<file path="src/rtl/cache_stats_unit_pkg.sv">
// Shared types and command codes for the cache statistics collector.
package cache_stats_unit_pkg;

  typedef enum logic [1:0] {
    SEL_READ  = 2'd0,
    SEL_WRITE = 2'd1,
    SEL_HIT   = 2'd2,
    SEL_MISS  = 2'd3
  } stat_sel_t;

  typedef enum logic {
    ST_IDLE = 1'b0,
    ST_DUMP = 1'b1
  } dump_state_t;

  localparam logic [3:0] CMD_RESET       = 4'd8;
  localparam logic [3:0] CMD_PRINT       = 4'd9;
  localparam logic [3:0] CMD_LAST_ACCESS = 4'd4;

  function automatic logic is_read_cmd(input logic [3:0] n);
    return (n == 4'd0) || (n == 4'd2) || (n == 4'd4);
  endfunction

  function automatic logic is_write_cmd(input logic [3:0] n);
    return (n == 4'd1) || (n == 4'd3);
  endfunction

endpackage

</file>
<file path="src/rtl/cache_stats_counter.sv">
// Saturating event counter: holds at all-ones and flags the overflowing increment.
module cache_stats_counter #(
  parameter int CNT_W = 32
) (
  input  logic             clk,
  input  logic             rst,
  input  logic             i_inc,
  input  logic             i_clr,
  output logic [CNT_W-1:0] o_count,
  output logic             o_sat_pulse
);

  logic [CNT_W-1:0] r_count;
  logic             w_full;

  assign w_full      = &r_count;
  assign o_sat_pulse = i_inc & w_full;
  assign o_count     = r_count;

  always_ff @(posedge clk or posedge rst) begin
    if (rst) begin
      r_count <= '0;
    end else if (i_clr) begin
      r_count <= '0;
    end else if (i_inc && !w_full) begin
      r_count <= r_count + 1'b1;
    end
  end

endmodule

</file>
<file path="src/rtl/cache_stats_unit.sv">
// Per-cache read/write/hit/miss statistics with clear, snapshot and
// valid/ready streaming of the snapshot.
module cache_stats_unit
  import cache_stats_unit_pkg::*;
#(
  parameter  int CHANNELS = 2,
  parameter  int CNT_W    = 32,
  localparam int CH_W     = (CHANNELS > 1) ? $clog2(CHANNELS) : 1
) (
  input  logic                clk,
  input  logic                rst,
  input  logic                ev_valid,
  input  logic [3:0]          ev_n,
  input  logic [CH_W-1:0]     ev_chan,
  input  logic                ev_hit,
  output logic                dump_valid,
  input  logic                dump_ready,
  output logic [CH_W-1:0]     dump_chan,
  output logic [1:0]          dump_sel,
  output logic [CNT_W-1:0]    dump_data,
  output logic                dump_last,
  output logic                dump_busy,
  output logic [CHANNELS-1:0] sat,
  output logic                ev_err
);

  logic [(1<<CH_W)-1:0] w_chan_ok;
  logic                 w_code_cnt;
  logic                 w_cnt_ev;
  logic                 w_err_nxt;
  logic                 w_clear;
  logic                 w_start;
  logic                 w_fire;
  logic                 w_last_beat;
  logic [CHANNELS-1:0]  w_ch_sel;
  logic [3:0]           w_inc  [CHANNELS];
  logic [3:0]           w_satp [CHANNELS];
  logic [CNT_W-1:0]     w_cnt  [CHANNELS][4];

  logic [CNT_W-1:0]     r_snap [CHANNELS][4];
  logic [CHANNELS-1:0]  r_sat;
  logic                 r_ev_err;
  dump_state_t          r_state;
  dump_state_t          w_state_nxt;
  logic [CH_W-1:0]      r_chan;
  logic [1:0]           r_sel;

  // Channel codes beyond CHANNELS-1 are representable when CHANNELS is not a power of two.
  for (genvar i = 0; i < (1 << CH_W); i++) begin : g_chan_ok
    assign w_chan_ok[i] = (i < CHANNELS);
  end

  assign w_code_cnt = (ev_n <= CMD_LAST_ACCESS);
  assign w_cnt_ev   = ev_valid & w_code_cnt & w_chan_ok[ev_chan];
  assign w_err_nxt  = ev_valid & (((ev_n >= 4'd5) & (ev_n <= 4'd7)) | (ev_n >= 4'd10) |
                                  (w_code_cnt & ~w_chan_ok[ev_chan]));
  assign w_clear    = ev_valid & (ev_n == CMD_RESET);
  assign w_start    = ev_valid & (ev_n == CMD_PRINT) & (r_state == ST_IDLE);
  assign w_fire     = (r_state == ST_DUMP) & dump_ready;
  assign w_last_beat = (r_chan == CH_W'(CHANNELS - 1)) & (r_sel == SEL_MISS);

  for (genvar c = 0; c < CHANNELS; c++) begin : g_chan
    assign w_ch_sel[c] = w_cnt_ev & (ev_chan == CH_W'(c));
    assign w_inc[c] = {w_ch_sel[c] & ~ev_hit,
                       w_ch_sel[c] &  ev_hit,
                       w_ch_sel[c] &  is_write_cmd(ev_n),
                       w_ch_sel[c] &  is_read_cmd(ev_n)};
    for (genvar s = 0; s < 4; s++) begin : g_sel
      cache_stats_counter #(.CNT_W(CNT_W)) u_cnt (
        .clk         (clk),
        .rst         (rst),
        .i_inc       (w_inc[c][s]),
        .i_clr       (w_clear),
        .o_count     (w_cnt[c][s]),
        .o_sat_pulse (w_satp[c][s])
      );
    end
  end

  always_ff @(posedge clk or posedge rst) begin
    if (rst) begin
      r_sat    <= '0;
      r_ev_err <= 1'b0;
    end else begin
      r_ev_err <= w_err_nxt;
      if (w_clear) begin
        r_sat <= '0;
      end else begin
        for (int c = 0; c < CHANNELS; c++) begin
          if (|w_satp[c]) r_sat[c] <= 1'b1;
        end
      end
    end
  end

  assign sat    = r_sat;
  assign ev_err = r_ev_err;

  // Snapshot captures live counters as they stood before the print edge.
  always_ff @(posedge clk or posedge rst) begin
    if (rst) begin
      for (int c = 0; c < CHANNELS; c++) begin
        for (int s = 0; s < 4; s++) r_snap[c][s] <= '0;
      end
    end else if (w_start) begin
      for (int c = 0; c < CHANNELS; c++) begin
        for (int s = 0; s < 4; s++) r_snap[c][s] <= w_cnt[c][s];
      end
    end
  end

  always_ff @(posedge clk or posedge rst) begin
    if (rst) r_state <= ST_IDLE;
    else     r_state <= w_state_nxt;
  end

  always_comb begin
    w_state_nxt = r_state;
    case (r_state)
      ST_IDLE: if (w_start)                w_state_nxt = ST_DUMP;
      ST_DUMP: if (w_fire && w_last_beat)  w_state_nxt = ST_IDLE;
      default:                             w_state_nxt = ST_IDLE;
    endcase
  end

  always_ff @(posedge clk or posedge rst) begin
    if (rst) begin
      r_chan <= '0;
      r_sel  <= '0;
    end else if (w_start) begin
      r_chan <= '0;
      r_sel  <= '0;
    end else if (w_fire) begin
      r_sel <= r_sel + 2'd1;
      if (r_sel == SEL_MISS) r_chan <= w_last_beat ? '0 : r_chan + 1'b1;
    end
  end

  always_comb begin
    dump_valid = 1'b0;
    dump_busy  = 1'b0;
    dump_chan  = '0;
    dump_sel   = '0;
    dump_data  = '0;
    dump_last  = 1'b0;
    if (r_state == ST_DUMP) begin
      dump_valid = 1'b1;
      dump_busy  = 1'b1;
      dump_chan  = r_chan;
      dump_sel   = r_sel;
      dump_data  = r_snap[r_chan][r_sel];
      dump_last  = w_last_beat;
    end
  end

endmodule

</file>
<file path="config.mk">
export PLATFORM = asap7
export DESIGN_NAME = cache_stats_unit
export DESIGN_NICKNAME = d
export VERILOG_FILES = /design/src/rtl/cache_stats_unit_pkg.sv /design/src/rtl/cache_stats_counter.sv /design/src/rtl/cache_stats_unit.sv
export SDC_FILE = /design/constraint.sdc
export NUM_CORES = 1
export LEC_CHECK = 0
export BUFFER_PORTS_ARGS = -buffer_cell BUFx4_ASAP7_75t_R
export CAP_MARGIN = 20
export CORE_ASPECT_RATIO = 0.6
export CORE_MARGIN = 2
export CORE_UTILIZATION = 35
export CORNER = BC
export DETAILED_ROUTE_END_ITERATION = 6
export GPL_TIMING_DRIVEN = 0
export PLACE_DENSITY = 0.51
export SYNTH_ARGS = -nofsm -noshare
export SYNTH_HDL_FRONTEND = slang
export SYNTH_HIERARCHICAL = 1
export SYNTH_MINIMUM_KEEP_SIZE = 0
export SYNTH_SLANG_ARGS = --single-unit
</file>
<file path="constraint.sdc">
# times in ps, capacitances in fF
create_clock -name clk -period 1260 [get_ports clk]
set_input_delay 252 -clock clk [delete_from_list [all_inputs] [get_ports clk]]
set_output_delay 252 -clock clk [all_outputs]
set_load 5 [all_outputs]
</file>
<file path="asap7_excerpts/config.mk">
# Excerpt of asap7/config.mk
# A value set with ?= is a default, which the design's own settings replace.
export DONT_USE_CELLS          = *x1p*_ASAP7* *xp*_ASAP7*
export DONT_USE_CELLS          += SDF* ICG*
export PLACE_DENSITY ?= 0.60
export MIN_ROUTING_LAYER       ?= M2
export MIN_CLK_ROUTING_LAYER   ?= M4
export MAX_ROUTING_LAYER       ?= M7
</file>
<file path="asap7_excerpts/tech.lef">
# Excerpt of asap7/lef/asap7_tech_1x_201209.lef
LAYER M1
  TYPE ROUTING ;
  DIRECTION VERTICAL ;
  PITCH 0.036 ;
  WIDTH 0.018 ;
END M1
LAYER M2
  TYPE ROUTING ;
  DIRECTION HORIZONTAL ;
  WIDTH 0.018 ;
  PITCH 0.045 0.036 ;
END M2
LAYER M3
  TYPE ROUTING ;
  DIRECTION VERTICAL ;
  PITCH 0.036 ;
  WIDTH 0.018 ;
END M3
LAYER M4
  TYPE ROUTING ;
  DIRECTION HORIZONTAL ;
  PITCH 0.048 ;
  WIDTH 0.024 ;
END M4
LAYER M5
  TYPE ROUTING ;
  DIRECTION VERTICAL ;
  PITCH 0.048 ;
  WIDTH 0.024 ;
END M5
LAYER M6
  TYPE ROUTING ;
  DIRECTION HORIZONTAL ;
  PITCH 0.064 ;
  WIDTH 0.032 ;
END M6
LAYER M7
  TYPE ROUTING ;
  DIRECTION VERTICAL ;
  PITCH 0.064 ;
  WIDTH 0.032 ;
  TYPE ROUTING ;
  DIRECTION VERTICAL ;
END M7
# Excerpt of asap7/lef/asap7sc7p5t_28_R_1x_220121a.lef
SITE asap7sc7p5t
  CLASS CORE ;
  SIZE 0.054 BY 0.270 ;
END asap7sc7p5t
</file>
<file path="asap7_excerpts/setRC.tcl">
# Excerpt of asap7/setRC.tcl
# kohm/um and fF/um, for estimates until the routed wires are extracted.
set_layer_rc -layer M2 -resistance 4.62311E-02 -capacitance 1.84542E-01
set_layer_rc -layer M3 -resistance 3.63251E-02 -capacitance 1.53955E-01
set_layer_rc -layer M4 -resistance 2.03083E-02 -capacitance 1.89434E-01
set_layer_rc -layer M5 -resistance 1.93005E-02 -capacitance 1.71593E-01
set_layer_rc -layer M6 -resistance 1.18619E-02 -capacitance 1.76146E-01
set_layer_rc -layer M7 -resistance 1.25311E-02 -capacitance 1.47030E-01
set_wire_rc -signal -resistance 3.23151E-02 -capacitance 1.73323E-01
set_wire_rc -clock -resistance 5.13971E-02 -capacitance 1.44549E-01
</file>
<file path="asap7_excerpts/cells.lib">
/* Excerpt of the cell library that the flow read, with its values unchanged. It holds, for a
   selection of cell families, the type with the most total area after synthesis of the first run.
   It also covers part of the worst setup path after layout of the first run. Some of that path's
   arcs have their delay table, in full. Units and nominal conditions, the same in each file, are
   given once. Everything else is left out. */
/* asap7/lib/NLDM/asap7sc7p5t_AO_RVT_FF_nldm_211120.lib.gz */
library (asap7sc7p5t_AO_RVT_FF_nldm_211120) {
  delay_model : table_lookup;
  capacitive_load_unit (1,ff);
  leakage_power_unit : "1pW";
  time_unit : "1ps";
  voltage_unit : "1V";
  input_threshold_pct_fall : 50;
  input_threshold_pct_rise : 50;
  nom_temperature : 0;
  nom_voltage : 0.77;
  output_threshold_pct_fall : 50;
  output_threshold_pct_rise : 50;
  slew_lower_threshold_pct_fall : 10;
  slew_lower_threshold_pct_rise : 10;
  slew_upper_threshold_pct_fall : 90;
  slew_upper_threshold_pct_rise : 90;
  operating_conditions (PVT_0P77V_0C) {
    process : 1;
    temperature : 0;
    voltage : 0.77;
  }
  lu_table_template (delay_template_7x7_x1) {
    variable_1 : input_net_transition;
    variable_2 : total_output_net_capacitance;
  }
  cell (AOI21x1_ASAP7_75t_R) {
    area : 0.11664;
    pin (Y) {
      direction : output;
      function : "(!A1 * !B) + (!A2 * !B)";
      timing () {
        related_pin : "A1";
        timing_sense : negative_unate;
        timing_type : combinational;
        cell_fall (delay_template_7x7_x1) {
          index_1 ("5, 10, 20, 40, 80, 160, 320");
          index_2 ("0.36, 0.72, 1.44, 2.88, 5.76, 11.52, 23.04");
          values ( \
            "5.51302, 6.27538, 7.81533, 10.717, 16.4825, 28.006, 50.8797", \
            "6.77372, 7.69023, 9.24866, 12.1756, 17.986, 29.4438, 52.3248", \
            "8.44254, 9.59539, 11.6772, 15.1407, 21.0177, 32.4802, 55.4342", \
            "10.4824, 11.9973, 14.7353, 19.315, 26.7816, 38.7361, 61.7303", \
            "13.1093, 15.0136, 18.5546, 24.4104, 34.1951, 49.7309, 74.2689", \
            "16.2209, 18.8144, 23.2146, 30.9291, 43.7946, 63.9627, 95.6894", \
            "19.7663, 23.1971, 29.0165, 39.1292, 55.4806, 82.2676, 123.431" \
          );
        }
      }
    }
    pin (A1) {
      direction : input;
      capacitance : 1.23979;
      rise_capacitance : 1.22328;
      fall_capacitance : 1.23979;
    }
    pin (A2) {
      direction : input;
      capacitance : 1.08977;
      rise_capacitance : 1.08884;
      fall_capacitance : 1.08977;
    }
    pin (B) {
      direction : input;
      capacitance : 1.24162;
      rise_capacitance : 1.24162;
      fall_capacitance : 1.23913;
    }
  }
}
/* asap7/lib/NLDM/asap7sc7p5t_INVBUF_RVT_FF_nldm_220122.lib.gz */
library (asap7sc7p5t_INVBUF_RVT_FF_nldm_211120) {
  lu_table_template (delay_template_7x7_x1) {
    variable_1 : input_net_transition;
    variable_2 : total_output_net_capacitance;
  }
  cell (BUFx2_ASAP7_75t_R) {
    area : 0.0729;
    pin (Y) {
      direction : output;
      function : "A";
      timing () {
        related_pin : "A";
        timing_sense : positive_unate;
        timing_type : combinational;
        cell_fall (delay_template_7x7_x1) {
          index_1 ("5, 10, 20, 40, 80, 160, 320");
          index_2 ("1.44, 2.88, 5.76, 11.52, 23.04, 46.08, 92.16");
          values ( \
            "13.3951, 15.6055, 19.421, 26.363, 39.8217, 66.6058, 120.096", \
            "15.033, 17.2451, 21.0313, 27.9712, 41.4448, 68.2199, 121.71", \
            "18.1586, 20.3794, 24.1683, 31.066, 44.5322, 71.325, 124.821", \
            "22.9131, 25.2633, 29.1814, 36.1697, 49.6531, 76.4239, 129.922", \
            "29.5341, 32.0679, 36.0939, 43.2757, 56.7233, 83.4518, 136.725", \
            "38.7051, 41.5085, 45.8997, 53.2235, 66.7106, 93.3994, 146.873", \
            "51.8613, 55.0698, 59.9474, 67.7138, 81.4166, 108.192, 161.789" \
          );
        }
      }
    }
    pin (A) {
      direction : input;
      capacitance : 0.577042;
      rise_capacitance : 0.577042;
      fall_capacitance : 0.576706;
    }
  }
  cell (INVx1_ASAP7_75t_R) {
    area : 0.04374;
    leakage_power () {
      value : 32.6162;
    }
    pin (Y) {
      direction : output;
      function : "!A";
    }
    pin (A) {
      direction : input;
      capacitance : 0.683716;
      rise_capacitance : 0.683678;
      fall_capacitance : 0.683716;
    }
  }
}
/* asap7/lib/NLDM/asap7sc7p5t_OA_RVT_FF_nldm_211120.lib.gz */
library (asap7sc7p5t_OA_RVT_FF_nldm_211120) {
  cell (OA21x2_ASAP7_75t_R) {
    area : 0.10206;
    leakage_power () {
      value : 118.393;
    }
    pin (Y) {
      direction : output;
      function : "(A1 * B) + (A2 * B)";
    }
    pin (A1) {
      direction : input;
      capacitance : 0.618357;
      rise_capacitance : 0.61012;
      fall_capacitance : 0.618357;
    }
    pin (A2) {
      direction : input;
      capacitance : 0.64849;
      rise_capacitance : 0.64849;
      fall_capacitance : 0.648421;
    }
    pin (B) {
      direction : input;
      capacitance : 0.636321;
      rise_capacitance : 0.636321;
      fall_capacitance : 0.629252;
    }
  }
}
/* asap7/lib/NLDM/asap7sc7p5t_SIMPLE_RVT_FF_nldm_211120.lib.gz */
library (asap7sc7p5t_SIMPLE_RVT_FF_nldm_250407) {
  cell (NAND2x1_ASAP7_75t_R) {
    area : 0.08748;
    cell_leakage_power : 73.0228;
    leakage_power () {
      value : 73.0228;
    }
    pin (Y) {
      direction : output;
      function : "(!A) + (!B)";
    }
    pin (A) {
      direction : input;
      capacitance : 1.07898;
      rise_capacitance : 1.07898;
      fall_capacitance : 1.04531;
    }
    pin (B) {
      direction : input;
      capacitance : 1.08055;
      rise_capacitance : 1.07894;
      fall_capacitance : 1.08055;
    }
  }
}
/* asap7/lib/NLDM/asap7sc7p5t_SEQ_RVT_FF_nldm_220123.lib */
library (asap7sc7p5t_SEQ_RVT_FF_nldm_220123) {
  cell (DFFASRHQNx1_ASAP7_75t_R) {
    area : 0.37908;
    leakage_power () {
      value : 190.671;
    }
    pin (QN) {
      direction : output;
      function : "IQN";
    }
    pin (CLK) {
      direction : input;
      capacitance : 0.503152;
      rise_capacitance : 0.503152;
      fall_capacitance : 0.502958;
    }
    pin (D) {
      direction : input;
      capacitance : 0.623429;
      rise_capacitance : 0.623429;
      fall_capacitance : 0.620511;
    }
    pin (RESETN) {
      direction : input;
      capacitance : 0.802909;
      rise_capacitance : 0.802909;
      fall_capacitance : 0.800303;
    }
    pin (SETN) {
      direction : input;
      capacitance : 1.16446;
      rise_capacitance : 1.16211;
      fall_capacitance : 1.16446;
    }
    ff (IQN,IQNN) {
      clear : "!SETN";
      clocked_on : "CLK";
      next_state : "!D";
      preset : "!RESETN";
    }
  }
}
</file>
Word level (Yosys, flattened, before mapping):

Cells that the tools add are included.

* word-level logic and storage cells: 166
* register bits after elaboration: 519
* output and inout bits: 41
* bits of input ports: 10

* bitwise logic cells: 36
* $lt $le $gt $ge: 7
* add/sub/neg operators: 10
* equal/unequal tests: 7
* mux-type cells: 40
* reduce and logical (&&, ||, !) cells: 44

Operators with widths (count)
* 32-bit two-way mux: 19
* 128-bit two-way mux: 3
* 32-bit by 1-bit adder with 32-bit output, second input constant: 8
* 32-bit AND reduction: 8
* 32-bit binary-select mux with 2-bit select: 1
* 1-bit AND: 28
* 2-bit nonzero test: 12
* 1-bit two-way mux: 12
* 1-bit logical AND: 9
* 4-bit by 2-bit == test with 1-bit output, second input constant: 2
* 4-bit == test, second input constant: 2
* 4-bit by 3-bit less-or-equal comparator with 1-bit output, second input constant: 2
* 1-bit zero test: 8
* 2-bit two-way mux: 4
* 4-bit OR reduction: 2
* 4-bit by 1-bit == test with 1-bit output, second input constant: 1
* 4-bit by 3-bit == test with 1-bit output, second input constant: 1
* 4-bit by 3-bit >= comparator with 1-bit output, second input constant: 1
* 4-bit >= comparator, second input constant: 1
* 4-bit zero test: 1
* 1-bit inverter: 4
* 3-bit >= comparator, second input constant: 1
* 1-bit logical OR: 3
* 2-bit inverter with 3-bit output: 1
* 9 further kinds: 10

Longest topological paths before layout:

Gate-level depths: netlist of the first run.

* depth after elaboration: 9
* gate-level depth with buffers: 11
* gate-level depth less buffers: 9

Modules after synthesis:

The synthesis of the first run kept the hierarchy.

By module, submodules not included
* cache_stats_counter: area each 28.970 sq um, cells each 216, sequential area each 12.131 sq um, times used 8
* cache_stats_unit: area each 203.508 sq um, cells each 1385, sequential area each 99.698 sq um, times used 1

Worst setup path before layout of the first run:

OpenSTA, ideal clock, no wires.

* path kind: in2reg
* start point: input ev_n[0]
* end point: register g_chan[0].g_sel[0].u_cnt.r_count[29]
* library setup time: 14.7 ps
* setup slack: 797.9 ps
* data required time: 1245.3 ps
* buffers on the path: 2
* data arrival time: 447.5 ps
* stages on the path: 10
* cells stage by stage: OA21x2 NOR3x1 AND3x1 BUFx2 INVx1 OR3x1 AOI211x1 BUFx2 AND3x1 OA21x2

RTL lines
* start, declared: RTL line cache_stats_unit.sv:13 `input logic [3:0] ev_n,`
* end signal, assigned: RTL line cache_stats_counter.sv:26 `r_count <= r_count + 1'b1;`
* end, declared: RTL line cache_stats_counter.sv:13 `logic [CNT_W-1:0] r_count;`

Worst setup path after layout of the first run:

* start point: register r_sel[0]
* end point: output dump_data[20]

* word-level cells in the longest chain between the ends: 5

Ends and longest elaborated chain
* start, declared: RTL line cache_stats_unit.sv:46 `logic [1:0] r_sel;`
* start signal, assigned: RTL line cache_stats_unit.sv:134 `r_sel <= r_sel + 2'd1;`
* 2-bit inverter with 3-bit output (not written as such): RTL line cache_stats_unit.sv:151 `dump_data = r_snap[r_chan][r_sel];`
* 32-bit binary-select mux with 2-bit select: RTL line cache_stats_unit.sv:151
* 32-bit two-way mux (not written as such) (2 in series): RTL line cache_stats_unit.sv:151
* 32-bit two-way mux: RTL line cache_stats_unit.sv:146 `if (r_state == ST_DUMP) begin`
* end, declared: RTL line cache_stats_unit.sv:20 `output logic [CNT_W-1:0] dump_data,`

Every way passes these cells. The select of a mux whose other input is x is not followed.

The excerpt's cells in the synthesized netlist of the first run:

Cells by type
* DFFASRHQNx1: count 519, area 196.743 sq um
* OA21x2: count 422, area 43.069 sq um
* NAND2x1: count 387, area 33.855 sq um
* INVx1: count 416, area 18.196 sq um
* AOI21x1: count 96, area 11.197 sq um
* BUFx2: count 99, area 7.217 sq um
* types not in the excerpt (27): count 1174, area 124.994 sq um
* all cells: count 3113, area 435.271 sq um

Cell delays on the worst setup path of the routed design of the first run:

With extracted wires. A load is pins plus wire; the timer also models wire resistance, so a delay can differ from the table's value at that load.

* path kind: reg2out
* clock arrival at the launching flip-flop: 71.3 ps

Arcs
* DFFASRHQNx1: arc CLK to QN, transitions rise to fall, input wire delay 0.0 ps, input slew 18.8 ps, load capacitance 1.85 fF, cell delay 46.2 ps
* BUFx2: arc A to Y, transitions fall to fall, input wire delay 0.1 ps, input slew 21.7 ps, load capacitance 10.83 fF, cell delay 30.1 ps
* INVx1: arc A to Y, transitions fall to rise, input wire delay 1.1 ps, input slew 31.9 ps, load capacitance 7.62 fF, cell delay 32.4 ps
* BUFx2: arc A to Y, transitions rise to rise, input wire delay 0.7 ps, input slew 51.7 ps, load capacitance 14.12 fF, cell delay 38.5 ps
* AOI21x1: arc A1 to Y, transitions rise to fall, input wire delay 1.8 ps, input slew 48.7 ps, load capacitance 2.88 fF, cell delay 20.2 ps
* AO21x1: arc A2 to Y, transitions fall to fall, input wire delay 0.8 ps, input slew 26.3 ps, load capacitance 1.17 fF, cell delay 20.0 ps
* AO21x1: arc A2 to Y, transitions fall to fall, input wire delay 0.2 ps, input slew 9.8 ps, load capacitance 2.14 fF, cell delay 18.6 ps
* BUFx4: arc A to Y, transitions fall to fall, input wire delay 0.6 ps, input slew 14.8 ps, load capacitance 5.47 fF, cell delay 24.1 ps

* data arrival time: 307.5 ps
* data required time: 1008.0 ps
* setup slack: 700.5 ps

==> flow_summary_export.csv, run 1 <==
group,metric,value,unit
run_status,status,"finished clean",
clock_network,cts_resized,0,
place,portBuffers,50,
clock_network,cts_root_buffer,"BUFx16f",
final_layout,drive_above_1_share,0.282,
final_layout,diodes,0,
critical_path,cp.required,1008,ps
timing,setup_viol,0,
place,gp_congestion,0.625,
final_layout,nets,3718,
clock_network,cts_buffer_depth,3,
critical_path,critPathKind,"reg2out",
timing,max_clock_freq,1.79,GHz
timing,timing.final.crit_share,0.444,
drt,ant_nets,0,
critical_path,rrSetupSlack,1006,ps
floorplanning,die_y,31.3,um
drt,wl_per_cell,3.19,um
synthesis,synth.top_cells.by_area,"DFFASRHQNx1 (45%), OA21x2 (9.9%), NAND2x1 (7.8%)",
final_layout,area_growth,12.0,%
clock_network,htreeDepth,1,
critical_path,reg2reg_from,"g_chan[0].g_sel[1].u_cnt/o_count[16]",
pwr,cellPowerDensity,5520,nW/um^2
synthesis,yosysTopAreaCell,"DFFASRHQNx1",
global_routing,grt_pass1_wl,17.8,mm
floorplanning,core,1230,um^2
critical_path,cp-end-kind,"primary output",
timing,slew_headroom,0.328,
synthesis,synth.distinct_cells,33,
worst_hold_path,hold_path.class,"reg2reg",
floorplanning,initial_core_util,0.355,
job,drv_cap,0,
synthesis,yosys_warnings,40,
critical_path,r2r_end,"sat[0]",
synthesis,synth.cell_area,435,um^2
drt,viasPerCell,8.24,
floorplanning,core.rowCount,100,
timing,hold_viol,0,
clock_network,clock_sinks,519,
drt,vias,32784,
synthesis,synthDominantCellAreaShare,0.452,
synthesis,syn_inst,3113,
timing,slew_violations,0,
synthesis,syn_area_per_cell,0.140,um^2
timing,min_period,559,ps
global_routing,grt_pass1_vias,26008,
pwr,p_leak,0.252,uW
timing,worst_slew_pin_slew,215,ps
timing,fin_skew,8.59,ps
synthesis,seq_area_frac_synth,0.452,
global_routing,grt_max_degree,59,
clock_network,hold_buffers,0,
drt,dr.pass1.iters,4,
timing,tns,0,ps
clock_network,cts_tree,"built",
pwr,ir_drop,1.81,mV
drt,drt_iter0_drc,924,
floorplanning,dieArea,1550,um^2
drt,post-route-drc-count,0,
clock_network,cts_buffers,28,
clock_network,cts_setup_buffers,0,
clock_network,clk_latency,73,ps
global_routing,grt_usage,0.0949,
place,dp_hpwl,9.84,mm
critical_path,worstPathMaxFanout,10,
critical_path,cp.arrival,307,ps
clock_network,clk_transition_reported_paths,19,ps
place,pre_cts_ws,729,ps
drt,wl,12.7,mm
critical_path,cp-start-kind,"flip-flop",
global_routing,overflow,0,
worst_hold_path,hold_depth,2,
timing,rsz0062_at_grt,"false",
worst_hold_path,worstHoldEndpoint,"r_snap[117]",
worst_hold_path,hp-start,"r_snap[117]",
floorplanning,die_x,49.5,um
critical_path,worst_r2r_path_depth,7,
timing,setup_ws,701,ps
synthesis,synth_seq_cells,519,
floorplanning,design.portCount,51,
## where the power goes
group	total (uW)	internal (uW)	leakage, uW	switching, uW
registers	1060	835	0.0603	225
clock network	578	334	0.0153	244
logic	1050	542	0.177	511
## registers in the layout (all words and copies together) (netlist names)
signal	cells
g_chan.g_sel.u_cnt/o_count	256
sat	2
r_snap	256
r_chan	1
ev_err	1
r_state	1
r_sel	2
## how the worst max path moves through the flow
stage	start	end	slack, ps	cells after the start
after detailed placement	ev_n[3]	g_chan[0].g_sel[0].u_cnt/o_count[5]	729	8
after global placement	rst	r_snap[214]	275	2
after CTS	r_sel[0]	dump_data[21]	696	7
final	r_sel[0]	dump_data[20]	701	7
after floorplan	rst	ev_err	507	1
after global routing	r_sel[0]	dump_data[19]	690	7
## synthesized netlist by cell type
cell	count
AND2x2	82
AND3x1	136
AND4x1	40
AND4x2	16
AND5x1	2
AO21x1	106
AO31x2	8
AOI211x1	24
AOI21x1	96
AOI221x1	16
BUFx12f	4
BUFx2	99
BUFx3	25
BUFx4f	25
BUFx6f	35
DFFASRHQNx1	519
INVx1	416
INVx4	1
NAND2x1	387
NOR2x1	77
NOR3x1	41
OA211x2	144
OA21x2	422
OAI21x1	57
OR2x2	40
OR2x4	8
OR3x1	128
OR4x1	92
OR4x2	8
OR5x1	25
OR5x2	8
TIEHIx1	9
XNOR2x2	17
## metal layers
layer | part of all wire | routed length (um) | track usage
M2 | 0.49 | 6190 | 0.289
M3 | 0.39 | 4940 | 0.148
M4 | 0.11 | 1340 | 0.0228
M5 | 0.018 | 224 | 0.0110
M6 | 0 | 0 | 0
M7 | 0 | 0 | 0
## critical path, cell delays in order, from the launching register on
cell and delay, ps:
DFFASRHQNx1 46, BUFx2 30, INVx1 32, BUFx2 39, AOI21x1 20, AO21x1 20
AO21x1 19, BUFx4 24
## area by class of cell
class / count / area (um^2)
inverter: 417 / 18.3
buffer: 188 / 18.5
tap: 251 / 7.32
tie: 519 / 22.7
fill: 6346 / 740
sequential: 519 / 197
multi-input combinational: 1980 / 201
clock inverter: 16 / 2.19
clock buffer: 36 / 13.6
timing repair buffer: 55 / 6.71
## per-stage QoR
| stage | power, uW | hold slack [ps] | instances | utilization | area (um^2) |
|---|---|---|---|---|---|
| floorplan | 1870 | 44.1 | 3623 | - | 458 |
| global placement | 2130 | 47.2 | 3924 | 0.383 | 470 |
| detailed placement | 2110 | 46.7 | 3929 | 0.384 | 472 |
| CTS | 2690 | 47.4 | 3981 | 0.397 | 487 |
| global route | 2760 | 48.9 | 3981 | 0.397 | 487 |
| finish | 2690 | 47.1 | 3981 | 0.397 | 487 |
## logic make-up (layout without fill, tap and decap cells)
family	Yosys count	after routing	synth area share
other	9	519	0.000904
buffers and inverters	605	712	0.0844
DFF	519	519	0.452
and+or+nand+nor	1090	1090	0.235
AOI/OAI and AO/OA	873	873	0.221
xor gates and xnor gates	17	17	0.00626
## cell usage in the layout, fill, tap and decap left out, types with 17 or more instances in the layout
cell and count:
AND3x1 136, BUFx3 25, OR5x1 25, BUFx4f 25
AOI211x1 24, DFFASRHQNx1 519, NOR2x1 77, BUFx6f 35
OR3x1 128, OA211x2 144, AND4x1 40, OR2x2 40
BUFx4 50, AO21x1 106, NOR3x1 41, BUFx2 101
OR4x1 92, AOI21x1 96, NAND2x1 387, OA21x2 422
INVx1 415, BUFx24 26, OAI21x1 57, AND2x2 82
TIEHIx1 519, XNOR2x2 17
No activity file was read; power rests on OpenSTA's default activity.
==> inputs of run 2 (changes only) <==
==> constraint.sdc (replaced) <==
# times in ps, capacitances in fF
create_clock -name clk -period 580 [get_ports clk]
set_input_delay 116 -clock clk [delete_from_list [all_inputs] [get_ports clk]]
set_output_delay 116 -clock clk [all_outputs]
set_load 5 [all_outputs]
==> flow_summary_export.csv, run 2 (synthesized netlist as in run 1, its figures left out) <==
group,metric,value,unit
timing,timing.final.crit_share,0.729,
worst_hold_path,hp-start,"r_snap[111]",
critical_path,worstPathMaxFanout,10,
place,portBuffers,50,
drt,wl_m2,5.99,mm
floorplanning,core,1230,um^2
final_layout,stdcell_area,486,um^2
clock_network,clk_transition_reported_paths,15,ps
timing,slew_violations,0,
clock_network,htreeDepth,1,
final_layout,final.fill_count,6186,
drt,viasPerCell,8.17,
place,dpl_cell_area,471,um^2
floorplanning,design.portCount,51,
drt,post-route-drc-count,0,
place,gp_congestion,0.592,
critical_path,cp-end-kind,"primary output",
floorplanning,die_y,31.3,um
final_layout,multi_input_area,201,um^2
global_routing,grt_pass1_wl,17.5,mm
clock_network,cts_root_buffer,"BUFx16f",
floorplanning,initial_core_util,0.355,
job,drv_cap,0,
pwr,p_total,5800,uW
drt,vias,32469,
floorplanning,die_x,49.5,um
global_routing,use_m3,0.155,
clock_network,cts_buffer_depth,3,
critical_path,cp-start-kind,"flip-flop",
final_layout,layout_common_cells,"DFFASRHQNx1 (519), TIEHIx1 (519), OA21x2 (422)",
timing,max_clock_freq,2.36,GHz
drt,drt_iter0_drc,790,
final_layout,drive_above_1_share,0.280,
clock_network,clock_sinks,519,
timing,fin_skew,8.90,ps
drt,ant_nets,0,
worst_hold_path,worstHoldEndpoint,"r_snap[111]",
final_layout,diodes,0,
floorplanning,core.rowCount,100,
global_routing,grt_pass1_vias,25963,
final_layout,utilization,0.396,
timing,worst_slew_pin_slew,229,ps
drt,dr.pass1.iters,4,
critical_path,worst_r2r_path_depth,8,
global_routing,grt_usage,0.0924,
critical_path,rrSetupSlack,325,ps
clock_network,cts_resized,0,
global_routing,grt_max_degree,78,
final_layout,area_growth,11.7,%
pwr,ir_drop,3.78,mV
timing,min_period,423,ps
run_status,status,"finished clean",
floorplanning,dieArea,1550,um^2
timing,setup_viol,0,
worst_hold_path,hold_path.class,"reg2reg",
global_routing,overflow,0,
clock_network,cts_setup_buffers,0,
clock_network,hold_buffers,0,
timing,hold_viol,0,
global_routing,grtUsagem4,0.0196,
global_routing,grt.busiest_layer,"M2",
pwr,cellPowerDensity,11900,nW/um^2
critical_path,cp.arrival,307,ps
critical_path,critPathKind,"reg2out",
drt,wl_per_cell,3.12,um
drt,wl,12.4,mm
clock_network,cts_buffers,27,
place,dp_cells,3927,
final_layout,nets,3715,
critical_path,cp.required,464,ps
timing,rsz0062_at_grt,"false",
clock_network,clk_latency,74,ps
place,dp_hpwl,9.53,mm
pwr,p_leak,0.252,uW
timing,slew_headroom,0.284,
global_routing,grt_util_m2,0.273,
clock_network,cts_tree,"built",
timing,tns,0,ps
worst_hold_path,hold_depth,2,
drt,routed-wl-m4,1.12,mm
final_layout,stdcell_count,3975,
critical_path,r2r_end,"sat[0]",
drt,route.m3.wl,5.12,mm
critical_path,reg2reg_from,"g_chan[0].g_sel[2].u_cnt/o_count[2]",
final_layout,seqCellArea,197,um^2
==> run 2: cell count changes in the layout (fill, tap and decap cells not counted), moves of 2 or more <==
| cell | before | now |
|---|---|---|
| BUFx24 | 26 | 24 |
| BUFx12 | 4 | 8 |
| BUFx16f | 8 | 6 |
| INVx4 | 8 | 4 |
| INVx3 | 3 | 1 |
| CKINVDCx5p33 | 2 | 0 |
==> run 2: layout make-up <==
| class | instances | share of cell area |
|---|---|---|
| plain buffers | 188 | 0.0380 |
| clock buffers | 38 | 0.0281 |
| clock inverters | 10 | 0.00324 |
| inverters | 417 | 0.0377 |
| multi-input cells | 1980 | 0.414 |
| flip-flops and latches | 519 | 0.405 |
| well taps | 251 | 0.0151 |
| tie cells | 519 | 0.0467 |
| repair buffers | 53 | 0.0125 |
==> run 2: how the worst max path moves through the flow <==
stage	from	endpoint	slack, ps
after floorplan	rst	ev_err	218
after global placement	rst	r_snap[184]	79
final	r_sel[0]	dump_data[30]	157
after global routing	r_sel[0]	dump_data[30]	144
after CTS	r_sel[0]	dump_data[30]	148
after detailed placement	ev_n[3]	g_chan[0].g_sel[2].u_cnt/o_count[5]	187
==> run 2: where the power goes <==
group          internal [uW]  switching, uW  total [uW]
sequential              1810            463        2280
combinational           1170           1100        2280
clock                    722            522        1240
total                   3710           2090        5800
==> run 2: critical path, stage by stage, from the launching register on <==
cell and delay (ps):
DFFASRHQNx1 45, BUFx2 31, INVx1 34, BUFx2 38
AOI21x1 20, AO21x1 19, AO21x1 18, BUFx4 24
==> run 2: through the flow <==
stage,hold slack (ps),setup WS [ps]
finish,47.2,157
global route,48.8,144
detailed placement,46.8,187
floorplan,44.1,218
global placement,47.2,79.4
CTS,47.5,148
==> run 2: routing by layer <==
layer	part of all wire	vias to the layer above
M6	0	0
M1	-	11210
M2	0.48	19327
M4	0.090	124
M5	0.014	2
M7	0	-
M3	0.41	1806
==> inputs of run 3 (changes only) <==
--- a/config.mk
+++ b/config.mk
@@ -13,7 +13,7 @@
 export CORNER = BC
 export DETAILED_ROUTE_END_ITERATION = 6
 export GPL_TIMING_DRIVEN = 0
-export PLACE_DENSITY = 0.51
+export PLACE_DENSITY = 0.53
 export SYNTH_ARGS = -nofsm -noshare
 export SYNTH_HDL_FRONTEND = slang
 export SYNTH_HIERARCHICAL = 1
==> constraint.sdc (replaced) <==
# times in ps, capacitances in fF
create_clock -name clk -period 375 [get_ports clk]
set_input_delay 75 -clock clk [delete_from_list [all_inputs] [get_ports clk]]
set_output_delay 75 -clock clk [all_outputs]
set_load 5 [all_outputs]
==> flow_summary_export.csv, run 3 (synthesized netlist as in run 1, its figures left out) <==
group,metric,value,unit
run_status,status,"finished clean",
clock_network,cts_tree,"built",
critical_path,critPathKind,"reg2out",
place,gp_congestion,0.601,
pwr,p_leak,0.251,uW
critical_path,cp.required,300,ps
drt,viasPerCell,8.06,
timing,max_clock_freq,2.72,GHz
critical_path,cp-end-kind,"primary output",
floorplanning,die_x,49.5,um
worst_hold_path,hold_path.class,"in2reg",
floorplanning,die_y,31.3,um
final_layout,diodes,0,
clock_network,cts_root_buffer,"BUFx16f",
drt,route.m3.wl,5.11,mm
drt,vias,32048,
floorplanning,dieArea,1550,um^2
pwr,cellPowerDensity,18300,nW/um^2
timing,slew_headroom,0.297,
place,portBuffers,50,
timing,setup_ws,7.57,ps
global_routing,grt_max_degree,87,
place,dp_cells,3927,
floorplanning,core.rowCount,100,
place,dp_hpwl,9.28,mm
timing,tns,0,ps
timing,min_period,367,ps
critical_path,worstPathMaxFanout,10,
global_routing,overflow,0,
global_routing,grt_usage,0.0902,
job,drv_cap,0,
drt,routed-wl-m4,1.08,mm
drt,wl_per_cell,3.02,um
clock_network,clk_transition_reported_paths,17,ps
critical_path,cp.arrival,292,ps
floorplanning,initial_core_util,0.355,
timing,setup_viol,0,
clock_network,cts_buffers,27,
clock_network,clk_latency,73,ps
drt,post-route-drc-count,0,
global_routing,grt_pass1_vias,26314,
drt,wl_m2,5.66,mm
timing,fin_skew,8.39,ps
floorplanning,core,1230,um^2
place,pre_cts_ws,12.2,ps
floorplanning,design.portCount,51,
critical_path,cp-start-kind,"flip-flop",
final_layout,stdcell_count,3975,
drt,ant_nets,0,
final_layout,layout_common_cells,"DFFASRHQNx1 (519), TIEHIx1 (519), OA21x2 (422)",
clock_network,cts_setup_buffers,0,
final_layout,nets,3715,
clock_network,htreeDepth,1,
timing,slew_violations,0,
timing,worst_slew_pin_slew,225,ps
drt,drt_iter0_drc,863,
global_routing,grt_pass1_wl,17.2,mm
drt,dr.pass1.iters,4,
timing,hold_slack,27.6,ps
pwr,ir_drop,6.58,mV
timing,hold_viol,0,
timing,timing.final.crit_share,0.980,
clock_network,clock_sinks,519,
drt,wl,12.0,mm
final_layout,area_growth,11.6,%
final_layout,drive_above_1_share,0.281,
clock_network,cts_buffer_depth,3,
==> run 3: changes by cell type in the layout (fill, tap and decap cells not counted), sizes merged <==
cell	change
BUF	-6
INV	+5
CKINVDC	+1
==> run 3: repair_timing <==
action,CTS,global route
pin swaps,0,0
hold buffers,0,0
setup endpoints to repair,28,6
resized for setup,7,1
==> run 3: cell type report <==
type                    count  area (um^2)
plain buffers             188         18.6
clock buffers              32         12.5
clock inverters            16         2.07
fillers                  6343          742
inverters                 417         18.4
multi-input cells        1980          201
flip-flops and latches    519          197
well taps                 251         7.32
tie cells                 519         22.7
repair buffers             53         6.07
==> run 3: per-stage QoR <==
| stage | total power, uW | cell area [um^2] | utilization |
|---|---|---|---|
| detailed placement | 7050 | 471 | 0.384 |
| finish | 8870 | 486 | 0.396 |
| global placement | 7070 | 470 | 0.383 |
| floorplan | 6250 | 458 | - |
| CTS | 8870 | 486 | 0.396 |
| global route | 9120 | 486 | 0.396 |
==> run 3: critical path, cell delays in order, from the launching register on <==
cell	delay (ps)
DFFASRHQNx1	54
INVx1	17
BUFx6f	19
BUFx3	20
OA211x2	34
OA21x2	23
AO21x1	22
BUFx4	25
==> run 3: path summary, 6_finish.rpt <==
path                                                     start       endpoint  slack (ps)  cells after the start
setup / recovery                                        r_chan  dump_data[28]           8                      7
hold / removal                                         ev_n[3]         ev_err          28                      2
setup reg to reg           g_chan[1].g_sel[3].u_cnt/o_count[2]         sat[1]         118                      8
hold reg to reg                                    r_snap[125]    r_snap[125]          47                      2
max in group asynchronous                                  rst    r_snap[185]         199                      4
min in group asynchronous                                  rst     r_snap[65]          36                      2
==> run 3: routing by layer <==
metal / share of wire / GRT usage / vias up
M1: - / - / 11210
M2: 0.47 / 0.261 / 18918
M3: 0.42 / 0.156 / 1800
M4: 0.090 / 0.0180 / 120
M5: 0.015 / 0.00844 / 0
M6: 0 / 0 / 0
M7: 0 / 0 / -
==> run 3: where the power goes <==
part	switching, uW	total [uW]	internal, uW
clock	799	1830	1030
combinational	1690	3510	1820
sequential	717	3520	2810
total	3200	8870	5660
